--- src/rtl/adc_serial_responder_if.sv ---
// ----------------------------------------------------------------------------
// adc_serial_responder_if
//
// Purpose:
//   Serial link between an ADC reader (master) and the emulated 12-bit serial
//   ADC (responder). The master drives the serial clock and the frame select.
//   The responder returns serial data and an output-enable flag.
//
// Signals:
//   adclk_in  serial clock from the master, idles high
//   cs_n_in   frame select from the master, active-low
//   sdo       serial data to the master's ad_in
//   sdo_oe    high while the responder is driving a frame
//
// Modports:
//   master  drives adclk_in/cs_n_in, receives sdo/sdo_oe
//   slave   receives adclk_in/cs_n_in, drives sdo/sdo_oe
// ----------------------------------------------------------------------------
interface adc_serial_responder_if;
    logic adclk_in;
    logic cs_n_in;
    logic sdo;
    logic sdo_oe;

    modport master (
        output adclk_in,
        output cs_n_in,
        input  sdo,
        input  sdo_oe
    );

    modport slave (
        input  adclk_in,
        input  cs_n_in,
        output sdo,
        output sdo_oe
    );
endinterface

--- src/rtl/adc_serial_responder.sv ---
// ----------------------------------------------------------------------------
// adc_serial_responder
//
// Purpose:
//   Emulates a 12-bit serial ADC as the responder on an adclk/cs_n/ad_in link,
//   so a test rig can feed known codes into the unit's ADC reader. Each frame
//   shifts out 4 leading zeros followed by a DATA_BITS code, MSB first. A new
//   bit is presented after every falling edge of adclk. The master samples
//   the bit on the following rising edge.
//
// Build option:
//   RAMP_MODE_EN  when defined, the pending code advances by RAMP_STEP
//                 (modulo 2^DATA_BITS) after every completed frame.
//                 When undefined, the pending code changes only via code_we.
//
// Parameters:
//   SYNC_STAGES  synchronizer depth on adclk_in and cs_n_in (minimum 2)
//   DATA_BITS    code width. A frame is DATA_BITS+4 sclk cycles.
//   RAMP_STEP    code increment per completed frame (ramp build only)
//
// Ports:
//   clk          system clock. adclk must be no faster than clk/8.
//   sys_rst_n    synchronous active-low reset
//   bus          serial link (slave modport): adclk_in, cs_n_in in. sdo, sdo_oe out.
//   code_in      code to present
//   code_we      1-cycle strobe that loads code_in into the pending register
//   busy         high in SHIFT or DONE
//   frame_done   1-cycle pulse when a full frame completes
//   frame_abort  1-cycle pulse when cs_n rises before the frame is complete
//   frame_cnt    count of completed frames. Wraps from 0xFFFF to 0.
// ----------------------------------------------------------------------------
module adc_serial_responder #(
    parameter int SYNC_STAGES = 2,
    parameter int DATA_BITS   = 12,
    parameter int RAMP_STEP   = 1
) (
    input  logic                 clk,
    input  logic                 sys_rst_n,
    adc_serial_responder_if.slave bus,
    input  logic [DATA_BITS-1:0] code_in,
    input  logic                 code_we,
    output logic                 busy,
    output logic                 frame_done,
    output logic                 frame_abort,
    output logic [15:0]          frame_cnt
);

    localparam int FRAME_BITS = DATA_BITS + 4;
    localparam int CNT_W      = $clog2(FRAME_BITS + 1);
    localparam logic [DATA_BITS-1:0] RAMP_INC = DATA_BITS'(RAMP_STEP);

`ifdef RAMP_MODE_EN
    localparam bit RAMP_ON = 1'b1;
`else
    localparam bit RAMP_ON = 1'b0;
`endif

    typedef enum logic [1:0] {
        ST_IDLE  = 2'd0,
        ST_SHIFT = 2'd1,
        ST_DONE  = 2'd2
    } state_t;

    // ------------------------------------------------------------------------
    // Input conditioning
    // ------------------------------------------------------------------------
    logic [SYNC_STAGES-1:0] sclk_sync_q;
    logic [SYNC_STAGES-1:0] cs_sync_q;
    logic                   sclk_prev_q;
    logic                   cs_prev_q;
    // fill_q marks when the synchronizers and edge flops hold real pin
    // history instead of reset values. Until then, no edge is reported, so
    // a cs_n that is already low when reset is released cannot start a
    // frame. The pin must be seen high and then low first.
    logic [SYNC_STAGES:0]   fill_q;

    logic sclk_s;
    logic cs_s;
    logic hist_valid;
    logic sclk_fall;
    logic cs_fall;
    logic cs_rise;

    always_ff @(posedge clk) begin
        if (!sys_rst_n) begin
            sclk_sync_q <= '1;
            cs_sync_q   <= '1;
            sclk_prev_q <= 1'b1;
            cs_prev_q   <= 1'b1;
            fill_q      <= '0;
        end else begin
            sclk_sync_q <= {sclk_sync_q[SYNC_STAGES-2:0], bus.adclk_in};
            cs_sync_q   <= {cs_sync_q[SYNC_STAGES-2:0], bus.cs_n_in};
            sclk_prev_q <= sclk_sync_q[SYNC_STAGES-1];
            cs_prev_q   <= cs_sync_q[SYNC_STAGES-1];
            fill_q      <= {fill_q[SYNC_STAGES-1:0], 1'b1};
        end
    end

    assign sclk_s     = sclk_sync_q[SYNC_STAGES-1];
    assign cs_s       = cs_sync_q[SYNC_STAGES-1];
    assign hist_valid = fill_q[SYNC_STAGES];

    assign sclk_fall = hist_valid &  sclk_prev_q & ~sclk_s;
    assign cs_fall   = hist_valid &  cs_prev_q   & ~cs_s;
    assign cs_rise   = hist_valid & ~cs_prev_q   &  cs_s;

    // ------------------------------------------------------------------------
    // State and datapath registers
    // ------------------------------------------------------------------------
    state_t                  state_q,       state_d;
    // Holds the bits still to be sent. The bit on the pin is held in sdo_q.
    logic [FRAME_BITS-2:0]   shift_q,       shift_d;
    logic [CNT_W-1:0]        bit_cnt_q,     bit_cnt_d;
    logic                    sdo_q,         sdo_d;
    logic                    sdo_oe_q,      sdo_oe_d;
    logic                    frame_done_q,  frame_done_d;
    logic                    frame_abort_q, frame_abort_d;
    logic [15:0]             frame_cnt_q,   frame_cnt_d;
    logic [DATA_BITS-1:0]    pending_q,     pending_d;

    logic [DATA_BITS-1:0]    load_code;
    logic [FRAME_BITS-1:0]   load_word;
    logic                    last_bit;

    // A write in the same cycle as the frame start is used by that frame.
    assign load_code = code_we ? code_in : pending_q;
    assign load_word = {4'b0000, load_code};
    assign last_bit  = (bit_cnt_q == CNT_W'(FRAME_BITS - 1));

    always_ff @(posedge clk) begin
        if (!sys_rst_n) begin
            state_q       <= ST_IDLE;
            shift_q       <= '0;
            bit_cnt_q     <= '0;
            sdo_q         <= 1'b0;
            sdo_oe_q      <= 1'b0;
            frame_done_q  <= 1'b0;
            frame_abort_q <= 1'b0;
            frame_cnt_q   <= '0;
            pending_q     <= '0;
        end else begin
            state_q       <= state_d;
            shift_q       <= shift_d;
            bit_cnt_q     <= bit_cnt_d;
            sdo_q         <= sdo_d;
            sdo_oe_q      <= sdo_oe_d;
            frame_done_q  <= frame_done_d;
            frame_abort_q <= frame_abort_d;
            frame_cnt_q   <= frame_cnt_d;
            pending_q     <= pending_d;
        end
    end

    // ------------------------------------------------------------------------
    // Next-state logic
    // ------------------------------------------------------------------------
    always_comb begin
        state_d       = state_q;
        shift_d       = shift_q;
        bit_cnt_d     = bit_cnt_q;
        sdo_d         = sdo_q;
        sdo_oe_d      = sdo_oe_q;
        frame_done_d  = 1'b0;
        frame_abort_d = 1'b0;
        frame_cnt_d   = frame_cnt_q;

        case (state_q)
            ST_IDLE: begin
                sdo_d    = 1'b0;
                sdo_oe_d = 1'b0;
                if (cs_fall) begin
                    // The MSB goes on the pin at once. The rest waits in the
                    // shift register for the sclk falls.
                    sdo_d     = load_word[FRAME_BITS-1];
                    shift_d   = load_word[FRAME_BITS-2:0];
                    sdo_oe_d  = 1'b1;
                    bit_cnt_d = '0;
                    state_d   = ST_SHIFT;
                end
            end

            ST_SHIFT: begin
                if (sclk_fall && last_bit) begin
                    // Final fall wins over a simultaneous cs rise. The frame
                    // counts as complete either way.
                    sdo_d        = 1'b0;
                    frame_done_d = 1'b1;
                    frame_cnt_d  = frame_cnt_q + 16'd1;
                    bit_cnt_d    = bit_cnt_q + CNT_W'(1);
                    if (cs_rise) begin
                        sdo_oe_d = 1'b0;
                        state_d  = ST_IDLE;
                    end else begin
                        state_d  = ST_DONE;
                    end
                end else if (cs_rise) begin
                    frame_abort_d = 1'b1;
                    sdo_d         = 1'b0;
                    sdo_oe_d      = 1'b0;
                    state_d       = ST_IDLE;
                end else if (sclk_fall) begin
                    sdo_d     = shift_q[FRAME_BITS-2];
                    shift_d   = {shift_q[FRAME_BITS-3:0], 1'b0};
                    bit_cnt_d = bit_cnt_q + CNT_W'(1);
                end
            end

            ST_DONE: begin
                // Surplus sclk falls are ignored. The line stays driven low
                // until the master releases cs.
                sdo_d    = 1'b0;
                sdo_oe_d = 1'b1;
                if (cs_rise) begin
                    sdo_oe_d = 1'b0;
                    state_d  = ST_IDLE;
                end
            end

            default: begin
                sdo_d    = 1'b0;
                sdo_oe_d = 1'b0;
                state_d  = ST_IDLE;
            end
        endcase
    end

    // Pending code: a host write takes priority over the ramp increment.
    always_comb begin
        pending_d = pending_q;
        if (RAMP_ON && frame_done_d) begin
            pending_d = pending_q + RAMP_INC;
        end
        if (code_we) begin
            pending_d = code_in;
        end
    end

    // ------------------------------------------------------------------------
    // Outputs
    // ------------------------------------------------------------------------
    assign bus.sdo     = sdo_q;
    assign bus.sdo_oe  = sdo_oe_q;
    assign busy        = (state_q != ST_IDLE);
    assign frame_done  = frame_done_q;
    assign frame_abort = frame_abort_q;
    assign frame_cnt   = frame_cnt_q;

endmodule
--- src/flat_wrapper.sv ---
// flat-port wrapper written by rule: the top's interface ports become plain ports
module adc_serial_responder_flat 
#(
    parameter int SYNC_STAGES = 2,
    parameter int DATA_BITS   = 12,
    parameter int RAMP_STEP   = 1
)
  (clk, sys_rst_n, code_in, code_we, busy, frame_done, frame_abort, frame_cnt, bus_adclk_in, bus_cs_n_in, bus_sdo, bus_sdo_oe);
  adc_serial_responder_if bus_i ();
  input  logic clk;
  input  logic sys_rst_n;
  input  logic [DATA_BITS-1:0] code_in;
  input  logic code_we;
  output logic busy;
  output logic frame_done;
  output logic frame_abort;
  output logic [15:0] frame_cnt;
  input wire logic [$bits(bus_i.adclk_in)-1:0] bus_adclk_in;
  input wire logic [$bits(bus_i.cs_n_in)-1:0] bus_cs_n_in;
  output wire logic [$bits(bus_i.sdo)-1:0] bus_sdo;
  output wire logic [$bits(bus_i.sdo_oe)-1:0] bus_sdo_oe;
  assign bus_i.adclk_in = bus_adclk_in;
  assign bus_i.cs_n_in = bus_cs_n_in;
  assign bus_sdo = bus_i.sdo;
  assign bus_sdo_oe = bus_i.sdo_oe;
  adc_serial_responder #(.SYNC_STAGES(SYNC_STAGES), .DATA_BITS(DATA_BITS), .RAMP_STEP(RAMP_STEP)) u_core (.clk(clk), .sys_rst_n(sys_rst_n), .bus(bus_i), .code_in(code_in), .code_we(code_we), .busy(busy), .frame_done(frame_done), .frame_abort(frame_abort), .frame_cnt(frame_cnt));
endmodule
--- config.mk ---
export PLATFORM = ihp-sg13g2
export DESIGN_NAME = adc_serial_responder_flat
export DESIGN_NICKNAME = d
export VERILOG_FILES = /design/src/rtl/adc_serial_responder_if.sv /design/src/rtl/adc_serial_responder.sv /design/src/flat_wrapper.sv
export SDC_FILE = /design/constraint.sdc
export NUM_CORES = 1
export LEC_CHECK = 0
export BUFFER_PORTS_ARGS = -buffer_cell sg13g2_buf_4
export CORE_MARGIN = 20
export CORE_UTILIZATION = 40
export DETAILED_ROUTE_END_ITERATION = 7
export GPL_TIMING_DRIVEN = 0
export PLACE_DENSITY = 0.59
export SYNTH_ARGS = -nofsm -noshare
export SYNTH_HDL_FRONTEND = slang
export SYNTH_SLANG_ARGS = --single-unit
export TNS_END_PERCENT = 20
--- constraint.sdc ---
create_clock -name clk -period 1.5 [get_ports clk]
set_input_delay 0 -clock clk [delete_from_list [all_inputs] [get_ports clk]]
set_output_delay 0 -clock clk [all_outputs]
set_load 0.05 [all_outputs]
==> impl_metrics.tcl, run 1 <==
set metrics [dict create \
    root_buffer "buf_4" \
    finalInstanceArea_um2 7260 \
    wl_metal3_mm 3.84 \
    cts_sinks 63 \
    synth_area_leaders "dfrbpq_1 57%, mux2_1 8.4%, nand2b_1 4.5%" \
    drive_above_1_share_pct 14.4 \
    fp-row-count 30 \
    drc 0 \
    muxShareOfSynthArea_pct 8.35 \
    hold_viol 0 \
    wl_metal2_mm 5.14 \
    synth_comb_area_leader "simple AND/OR/NAND/NOR gates" \
    drv_fanout 1 \
    grt_usage_pct 5.34 \
    grt-ovfl-total 0 \
    r2r_setup_slack_ns 0.12 \
    yosysTopAreaCellShare_pct 56.8 \
    rr_endpoint "u_core.frame_cnt[15]" \
    clk_latency_ns 0.33 \
    fin_crit_ns 1.38 \
    worstPathArrival_ns 1.59 \
    clockPowerShare_pct 33.7 \
    ys_ff_latch 63 \
    grt_pass1_wl_mm 14.6 \
    power_density_nw_per_um2 512 \
    p_seq_share_pct 61.8 \
    portBuffers 37 \
    fin_hold_ws_ns 0.0325 \
    fmax_ghz 0.726 \
    timing.rr.start "u_core.state_q[1]" \
    die_h_um 157 \
    worstPathRequired_ns 1.71 \
    synthCells 291 \
    cts_buffers 17 \
    viasPerCell 5.03 \
    period_share_pct 91.8 \
    cts_buffer_depth 2 \
    taps 0 \
    drv_cap 0 \
    worstSetupEndpoint "u_core.frame_cnt[15]" \
    routed-wl-metal4_um 50 \
    seq_area_frac_synth_pct 56.8 \
    path_max_fanout 8 \
    cp-start-kind "flip-flop" \
    worstHoldPathType "primary input to flip-flop" \
    drtIter0Drc 104 \
    maxSlewHeadroom_pct 90.2 \
    diodes 0 \
    synth-compound-area-share_pct 5.54 \
    core_um2 13200 \
    setup-tns-final_ns 0 \
    rsz0062_at_grt "false" \
    ioPinCount 38 \
    yosysTopAreaCell "dfrbpq_1" \
    fp.dieW_um 157 \
    violations "max-fanout violations" \
    areaGrowthSynthToFinish_pct 33.6 \
    ff2ff_path_depth 8 \
    cp-end-kind "flip-flop" \
    grt_pass1_vias 2366 \
    dpl_cell_area_um2 6530 \
    drv_slew 0 \
    gp_congestion 0.480 \
    clk_pin_slew_ns 0.03 \
    ant_nets 0 \
    routed_wl_mm 9.02 \
    hold_depth 4 \
    grt_antenna_before_repair 0 \
    synth_cell_types 29 \
    fin_cells 445 \
    p_int_mw 3.19 \
    status "finished with violations" \
    design.die.area_um2 24500 \
    first_pass_iters 4 \
    critPathLaunch "u_core.state_q[1]" \
    synthSimpleGateAreaFrac_pct 21.7 \
    wire_per_inst_um 20.3 \
    grt_max_degree 17 \
    syn-cell-area_um2 5430 \
    finalSetupViolations 0 \
    place_hpwl_mm 6.84 \
    p_leak_nw 410 \
    start_util_pct 41.2 \
    power_frac_comb_pct 4.5 \
    top_layer_used "Metal4" \
    postLayoutCoreUtil_pct 55.1 \
    skew_ns 0.00547 \
    post_synth.cell_area_avg_um2 18.7 \
    max_slew.worst_pin.slew_ns 0.246 \
    critPathKind "flip-flop to flip-flop" \
    htreeDepth 4 \
    synthXorXnorAreaFrac_pct 4.01 \
    peakVddDrop_uv 5240 \
    cts_tree "built" \
    dp.cells 405 \
    switchingPower_mw 0.526 \
    netSwitchingFraction_pct 14.2 \
    fin_nets 463 \
    vias 2239 \
    yosysWarnings 1 \
]
cell usage in the layout (no fill, tap or decap), types with 6 or more instances in the layout:
cell,netlist,layout
nand4_1,6,6
nor3_1,7,7
nand3_1,12,12
nand2b_1,27,27
dlygate4sd3_1,0,18
dfrbpq_1,63,63
mux2_1,25,25
inv_1,7,8
xnor2_1,9,9
tiehi,1,63
buf_4,3,42
a21oi_1,20,20
xor2_1,6,6
buf_1,12,28
and2_1,16,16
nand2_1,26,26
nor2_1,22,22
buf_8,0,16
layer usage:
| layer | vias to the layer above | global-route usage [%] |
|---|---|---|
| Metal2 | 954 | 13.6 |
| Metal4 | 0 | 0 |
| Metal3 | 13 | 8.37 |
| Metal1 | 1272 | - |
| Metal5 | - | 0 |
power by group through the flow:
| stage | registers (mW) | logic (mW) | clock network (mW) |
|---|---|---|---|
| floorplan | 2.32 | 0.0840 | 0 |
| global placement | 2.32 | 0.125 | 0 |
| detailed placement | 2.32 | 0.132 | 0 |
| CTS | 2.30 | 0.165 | 1.29 |
| global route | 2.30 | 0.183 | 1.36 |
| finish | 2.30 | 0.165 | 1.25 |
per-stage QoR:
step / worst slack [ns] / power [mW]
after floorplan: 0.205 / 2.40
after global placement: 0.172 / 2.44
after detailed placement: -0.0474 / 2.45
after CTS: 0.0398 / 3.75
after global routing: 0.0144 / 3.84
final: 0.123 / 3.71
cell families after synthesis:
family	count (synthesis)
XOR/XNOR	15
buffers and inverters	24
AO/OA/AOI/OAI	31
AND/OR/NAND/NOR	132
flip-flops	63
other	1
multiplexers	25
critical path, cell delays in order (launching register included):
cell	delay, ns
dfrbpq_1	0.21
nand2b_1	0.10
buf_4	0.11
or4_1	0.21
buf_4	0.09
buf_2	0.12
nor4_2	0.18
nand2_1	0.10
mux2_1	0.14
worst min-delay path by stage:
stage | start | end
after floorplan | sys_rst_n | u_core.fill_q[0]
after CTS | code_we | u_core.pending_q[0]
after global placement | sys_rst_n | u_core.fill_q[0]
final | code_we | u_core.pending_q[0]
after detailed placement | sys_rst_n | u_core.fill_q[0]
after global routing | code_we | u_core.pending_q[0]
cell type report:
| cell class | count | area (um2) |
|---|---|---|
| tie | 63 | 457 |
| buffer | 17 | 149 |
| clock buffer | 17 | 392 |
| timing repair buffer | 74 | 980 |
| inverter | 7 | 38.1 |
| sequential | 63 | 3090 |
| multi-input combinational | 203 | 2150 |
| clock inverter | 1 | 5.44 |
| fill | 734 | 5910 |
sequential cells by signal, indices dropped and copies added, names as in the netlist:
signal,cells
u_core.frame_cnt,16
u_core.shift_q,15
u_core.pending_q,12
u_core.bit_cnt_q,5
u_core.fill_q,3
u_core.cs_sync_q,2
u_core.sclk_sync_q,2
u_core.state_q,2
u_core.bus.sdo,1
u_core.bus.sdo_oe,1
u_core.cs_prev_q,1
u_core.frame_abort,1
u_core.frame_done,1
u_core.sclk_prev_q,1
timing repair:
action	in CTS	in global routing
resized for setup	1	3
setup endpoints to repair	7	8
setup buffers	1	3
pin swaps	1	1
hold buffers	18	0
hold endpoints to repair	19	0
synthesized netlist by cell type:
cell type / number
nand2_1: 26
nand3_1: 12
o21ai_1: 5
nor2b_1: 5
mux2_1: 25
a221oi_1: 1
buf_1: 12
tiehi: 1
xor2_1: 6
and4_1: 1
nor3_1: 7
nor2_1: 22
a21o_1: 3
or2_1: 1
buf_4: 3
nand3b_1: 3
dfrbpq_1: 63
and3_1: 2
buf_2: 2
or4_1: 1
nor4_2: 2
nand2b_1: 27
nand4_1: 6
a21oi_1: 20
and2_1: 16
a22oi_1: 2
nor4_1: 1
inv_1: 7
xnor2_1: 9
No activity file was read; power rests on OpenSTA's default activity.
==> run 2: changes to the inputs <==
CORE_ASPECT_RATIO = 0.6   (was default)
==> run 2 against run 1 <==
  * The run still ends with max-fanout violations unresolved
  * Design area grew 4.1%
  * Fmax shrank 2.8%
  * Non-clock buffer count is 4 lower
  * Clock skew increased by 0.0038 ns
  * Die area up 1.3%
  * Worst setup slack lost 0.039 ns
  * Final cell count is 0.90% lower
  * Wire length is 4.0% higher
  * Via count about the same
==> impl_metrics.tcl, run 2 (synthesis gave the netlist of run 1 again) <==
set metrics [dict create \
    multi_input_area_um2 2150 \
    max_slew.worst_pin.slew_ns 0.263 \
    grt_usage_pct 5.64 \
    drive_above_1_share_pct 14.5 \
    grt_pass1_vias 2474 \
    fp.dieW_um 190 \
    peakVddDrop_uv 7720 \
    clk_pin_slew_ns 0.03 \
    path_max_fanout 8 \
    drv_cap 0 \
    power_density_nw_per_um2 615 \
    wl_metal3_mm 4.73 \
    min_to "u_core.pending_q[8]" \
    areaGrowthSynthToFinish_pct 39.1 \
    root_buffer "buf_8" \
    cts_tree "built" \
    ioPinCount 38 \
    ff2ff_path_depth 8 \
    hold_depth 3 \
    worstHoldPathType "primary input to flip-flop" \
    drv_fanout 1 \
    grt_antenna_before_repair 0 \
    routed_wl_mm 9.38 \
    seq_area_um2 3090 \
    fp-row-count 23 \
    cp-end-kind "flip-flop" \
    max_stage_delay_ns 0.21 \
    postLayoutCoreUtil_pct 57.8 \
    cts_sinks 63 \
    finalSetupViolations 0 \
    drc 0 \
    diodes 0 \
    routed-wl-metal4_um 127 \
    rr_endpoint "u_core.frame_cnt[15]" \
    maxSlewHeadroom_pct 89.5 \
    drtIter0Drc 61 \
    critPathKind "flip-flop to flip-flop" \
    wire_per_inst_um 21.3 \
    fin_hold_ws_ns 0.0136 \
    hold_viol 0 \
    viasPerCell 5.08 \
    grt_max_degree 17 \
    status "finished with violations" \
    largest_register_ffs 16 \
    cp-start-kind "flip-flop" \
    path_common_cell "buf_4" \
    cts_buffer_depth 2 \
    core_um2 13100 \
    drv_slew 0 \
    clk_latency_ns 0.30 \
    period_share_pct 94.4 \
    place_hpwl_mm 7.01 \
    final.fill_count 692 \
    portBuffers 37 \
    fin_nets 459 \
    worstPathRequired_ns 1.68 \
    skew_ns 0.00927 \
    wl_metal2_mm 4.52 \
    cts_buffers 17 \
    grt_pass1_wl_mm 15.4 \
    fmax_ghz 0.706 \
    vias 2241 \
    hp-start "code_in[8]" \
    start_util_pct 41.6 \
    first_pass_iters 4 \
    htreeDepth 4 \
    design.die.area_um2 24800 \
    taps 0 \
    violations "max-fanout violations" \
    slowest_stage "dfrbpq_1" \
    worstPathArrival_ns 1.60 \
    grt-ovfl-total 0 \
    fin_crit_ns 1.42 \
    timing.rr.start "u_core.state_q[1]" \
    gp_congestion 0.493 \
    worstPathCellList "nand2b_1 -> buf_4 -> or4_1 -> buf_4 -> buf_1 -> nor4_2 -> nand2_1 -> mux2_1" \
    p_leak_nw 395 \
    die_h_um 130 \
    layout_commonest_cell "tiehi" \
    layout_common_cells "63 x tiehi, 62 x dfrbpq_1, 42 x buf_4, 29 x buf_1, 27 x nand2b_1" \
    ant_nets 0 \
    r2r_setup_slack_ns 0.08 \
]
## run 2: changes by cell type in the layout (fill, tap and decap cells not counted), sizes merged
cell         change
dlygate4sd3      -4
## run 2: layout make-up
class                      count  share of cell area (%)
clock buffer                  17                    9.92
inverter                       7                   0.504
buffer                        17                    1.97
sequential                    63                    40.9
multi-input combinational    203                    28.5
timing repair buffer          70                    12.2
clock inverter                 1                  0.0720
tie                           63                    6.05
## run 2: worst max-delay path: cells and delay by family (launching register included)
kind	cells	cell delay, ns
buffers and inverters	3	0.35
DFF	1	0.21
muxes	1	0.14
and+or+nand+nor	4	0.61
## run 2: worst max-delay path by stage
stage | start | endpoint | slack (ns) | cells past startpoint
finish | u_core.state_q[1] | u_core.frame_cnt[15] | 0.08 | 8
floorplan | u_core.frame_cnt[1] | u_core.frame_cnt[15] | 0.21 | 6
global route | u_core.state_q[1] | u_core.shift_q[9] | -0.005 | 9
CTS | u_core.bit_cnt_q[0] | u_core.frame_cnt[15] | 0.05 | 7
global placement | u_core.bit_cnt_q[0] | u_core.frame_cnt[6] | 0.14 | 5
detailed placement | u_core.fill_q[2] | u_core.shift_q[11] | -0.06 | 9
## run 2: metal layers
layer,track usage [%],vias to the layer above,share of wire [%]
Metal5,0,-,0
Metal4,0,0,1.4
Metal3,10.0,18,50
Metal2,12.8,953,48
Metal1,-,1270,-
## run 2: power breakdown
part	internal (mW)	switching, mW
registers	2.29	0.00646
clock network	1.59	0.596
logic	0.0874	0.0708
total	3.98	0.673
## run 2: metrics by stage
stage	cells	instance area [um2]	total power [mW]	worst slack (ns)	TNS, ns
after floorplan	353	5880	2.40	0.205	0
after global placement	390	6420	2.44	0.140	0
after detailed placement	405	6530	2.45	-0.0618	-0.347
after CTS	438	7520	4.69	0.0464	0
after global routing	441	7560	4.80	-0.00516	-0.00516
final	441	7560	4.65	0.0835	0
## run 2: what timing repair did
item / 4_1_cts / 5_1_grt
hold buffers: 14 / 0
setup buffers: 1 / 3
endpoints found under the hold margin: 17 / 0
gates resized for setup: 2 / 3
gates cloned: 0 / 0
pin swaps: 1 / 2
endpoints found under the setup margin: 7 / 7
==> run 3: changes to the inputs <==
clock period = 1.4 ns   (was 1.5 ns; I/O delays follow)
==> run 3 against run 2 <==
  * The flow still finishes with violations (max-fanout violations)
  * Sequential power increased by 7%
  * Final cell count up 0.91%
  * Global-route usage hardly changed
  * Largest power group unchanged
  * Highest routed layer unchanged
  * First-iteration DRC count grew 3.3%
  * Count of clock-buffer cells in the layout is the same
  * Register-to-register slack worse by 0.02 ns
  * Combinational power up 9%
  * Via count increased by 0.89%
  * Wire length rose by 1.8%
  * Non-clock buffer count rose by 4
  * Clock power up 7%
  * Design area is 0.70% higher
==> impl_metrics.tcl, run 3 (synthesis gave the netlist of run 1 again) <==
set metrics [dict create \
    status "finished with violations" \
    violations "max-fanout violations" \
    core_um2 13100 \
    timing.rr.start "u_core.state_q[1]" \
    fp-row-count 23 \
    power_density_nw_per_um2 655 \
    grt_pass1_wl_mm 15.4 \
    diodes 0 \
    finalSetupViolations 0 \
    drtIter0Drc 63 \
    die_h_um 130 \
    hold_depth 3 \
    portBuffers 37 \
    rr_endpoint "u_core.frame_cnt[15]" \
    cp_num_buf_inv 3 \
    worstPathRequired_ns 1.58 \
    p_leak_nw 393 \
    drv_fanout 1 \
    finalInstanceArea_um2 7610 \
    areaGrowthSynthToFinish_pct 40.1 \
    cts_buffer_depth 2 \
    first_pass_iters 4 \
    worstPathArrival_ns 1.51 \
    dp.cells 405 \
    r2r_setup_slack_ns 0.07 \
    path_max_fanout 8 \
    place_hpwl_mm 7.01 \
    design.die.area_um2 24800 \
    grt_antenna_before_repair 0 \
    p_total_mw 4.98 \
    drv_slew 0 \
    fin_nets 463 \
    hold_viol 0 \
    critPathKind "flip-flop to flip-flop" \
    clk_latency_ns 0.30 \
    max_slew.worst_pin.slew_ns 0.265 \
    fp.dieW_um 190 \
    grt_pass1_vias 2476 \
    setup-tns-final_ns 0 \
    vias 2261 \
    dpl_cell_area_um2 6530 \
    layout_common_cells "63 x tiehi, 62 x dfrbpq_1, 41 x buf_4, 29 x buf_1, 27 x nand2b_1" \
    cts_tree "built" \
    drive_above_1_share_pct 15.7 \
    routed_wl_mm 9.55 \
    crit_family "simple AND/OR/NAND/NOR gates" \
    ant_nets 0 \
    start_util_pct 41.6 \
    cts_sinks 63 \
    path_common_cell "buf_4" \
    taps 0 \
    fmax_ghz 0.751 \
    ff2ff_path_depth 8 \
    layout_commonest_cell "tiehi" \
    min_to "u_core.pending_q[8]" \
    grt_max_degree 17 \
    slowest_stage "dfrbpq_1" \
    max_stage_delay_ns 0.21 \
    worstPathCellList "nand2b_1 -> buf_4 -> or4_1 -> buf_4 -> buf_2 -> nor4_2 -> nand2_1 -> mux2_1" \
    viasPerCell 5.08 \
    clk_pin_slew_ns 0.03 \
    largest_register_ffs 16 \
    drc 0 \
    drv_cap 0 \
    final.fill_count 693 \
    period_share_pct 95.2 \
    peakVddDrop_uv 11300 \
    gp_congestion 0.493 \
    worstHoldPathType "primary input to flip-flop" \
    grt-ovfl-total 0 \
    htreeDepth 4 \
    cts_buffers 17 \
    cp-end-kind "flip-flop" \
    grt_usage_pct 5.64 \
    cp-start-kind "flip-flop" \
    fin_crit_ns 1.33 \
    hp-start "code_in[8]" \
    maxSlewHeadroom_pct 89.4 \
    root_buffer "buf_8" \
    fin_cells 445 \
    rsz0062_at_grt "true" \
    ioPinCount 38 \
    skew_ns 0.0118 \
    postLayoutCoreUtil_pct 58.2 \
    wire_per_inst_um 21.4 \
]
run 3: cell count changes in the layout (fill, tap and decap cells not counted), sizes merged:
cell,previous run,this run
buf,90,94
run 3: worst max-delay path by stage:
stage	start	end	depth (start not counted)	slack [ns]
finish	u_core.state_q[1]	u_core.frame_cnt[15]	8	0.07
global route	u_core.state_q[1]	u_core.frame_cnt[15]	8	-0.02
CTS	u_core.fill_q[2]	u_core.shift_q[9]	10	0.004
detailed placement	u_core.fill_q[2]	u_core.shift_q[11]	9	-0.16
global placement	u_core.bit_cnt_q[0]	u_core.frame_cnt[6]	5	0.04
floorplan	u_core.frame_cnt[1]	u_core.frame_cnt[15]	6	0.11
run 3: worst min-delay path, delay by kind of cell:
family                 cells  cell delay (ns)
multiplexers               1             0.13
buffers and inverters      1             0.06
AND/OR/NAND/NOR            1             0.08
run 3: through the flow:
stage               hold WS (ns)  setup slack [ns]
floorplan                 0.0322             0.105
global placement           0.110            0.0399
detailed placement         0.110            -0.162
CTS                      0.00195           0.00422
global route             0.00514           -0.0151
finish                    0.0149            0.0677
run 3: metal layers:
layer | track usage, % | vias up | wire (um)
Metal5 | 0 | - | 0
Metal4 | 0 | 0 | 76
Metal3 | 10.0 | 22 | 4730
Metal2 | 12.8 | 962 | 4740
Metal1 | - | 1277 | -
run 3: layout make-up:
class,count,area [um2],share of cell area (%)
buffer,17,151,1.98
tie,63,457,6.01
multi-input combinational,203,2160,28.4
clock buffer,17,749,9.85
timing repair buffer,74,962,12.6
inverter,7,38.1,0.501
sequential,63,3090,40.6
clock inverter,1,5.44,0.0715
run 3: repair_timing:
action / CTS / global route
resized for setup: 4 / 8
hold endpoints to repair: 17 / 0
setup endpoints to repair: 9 / 15
hold buffers: 14 / 0
gates cloned: 0 / 0
setup buffers: 2 / 6
pin swaps: 3 / 1
run 3: power breakdown:
| group | internal (mW) | switching [mW] |
|---|---|---|
| Sequential | 2.46 | 0.00694 |
| Combinational | 0.0946 | 0.0772 |
| Clock | 1.71 | 0.638 |
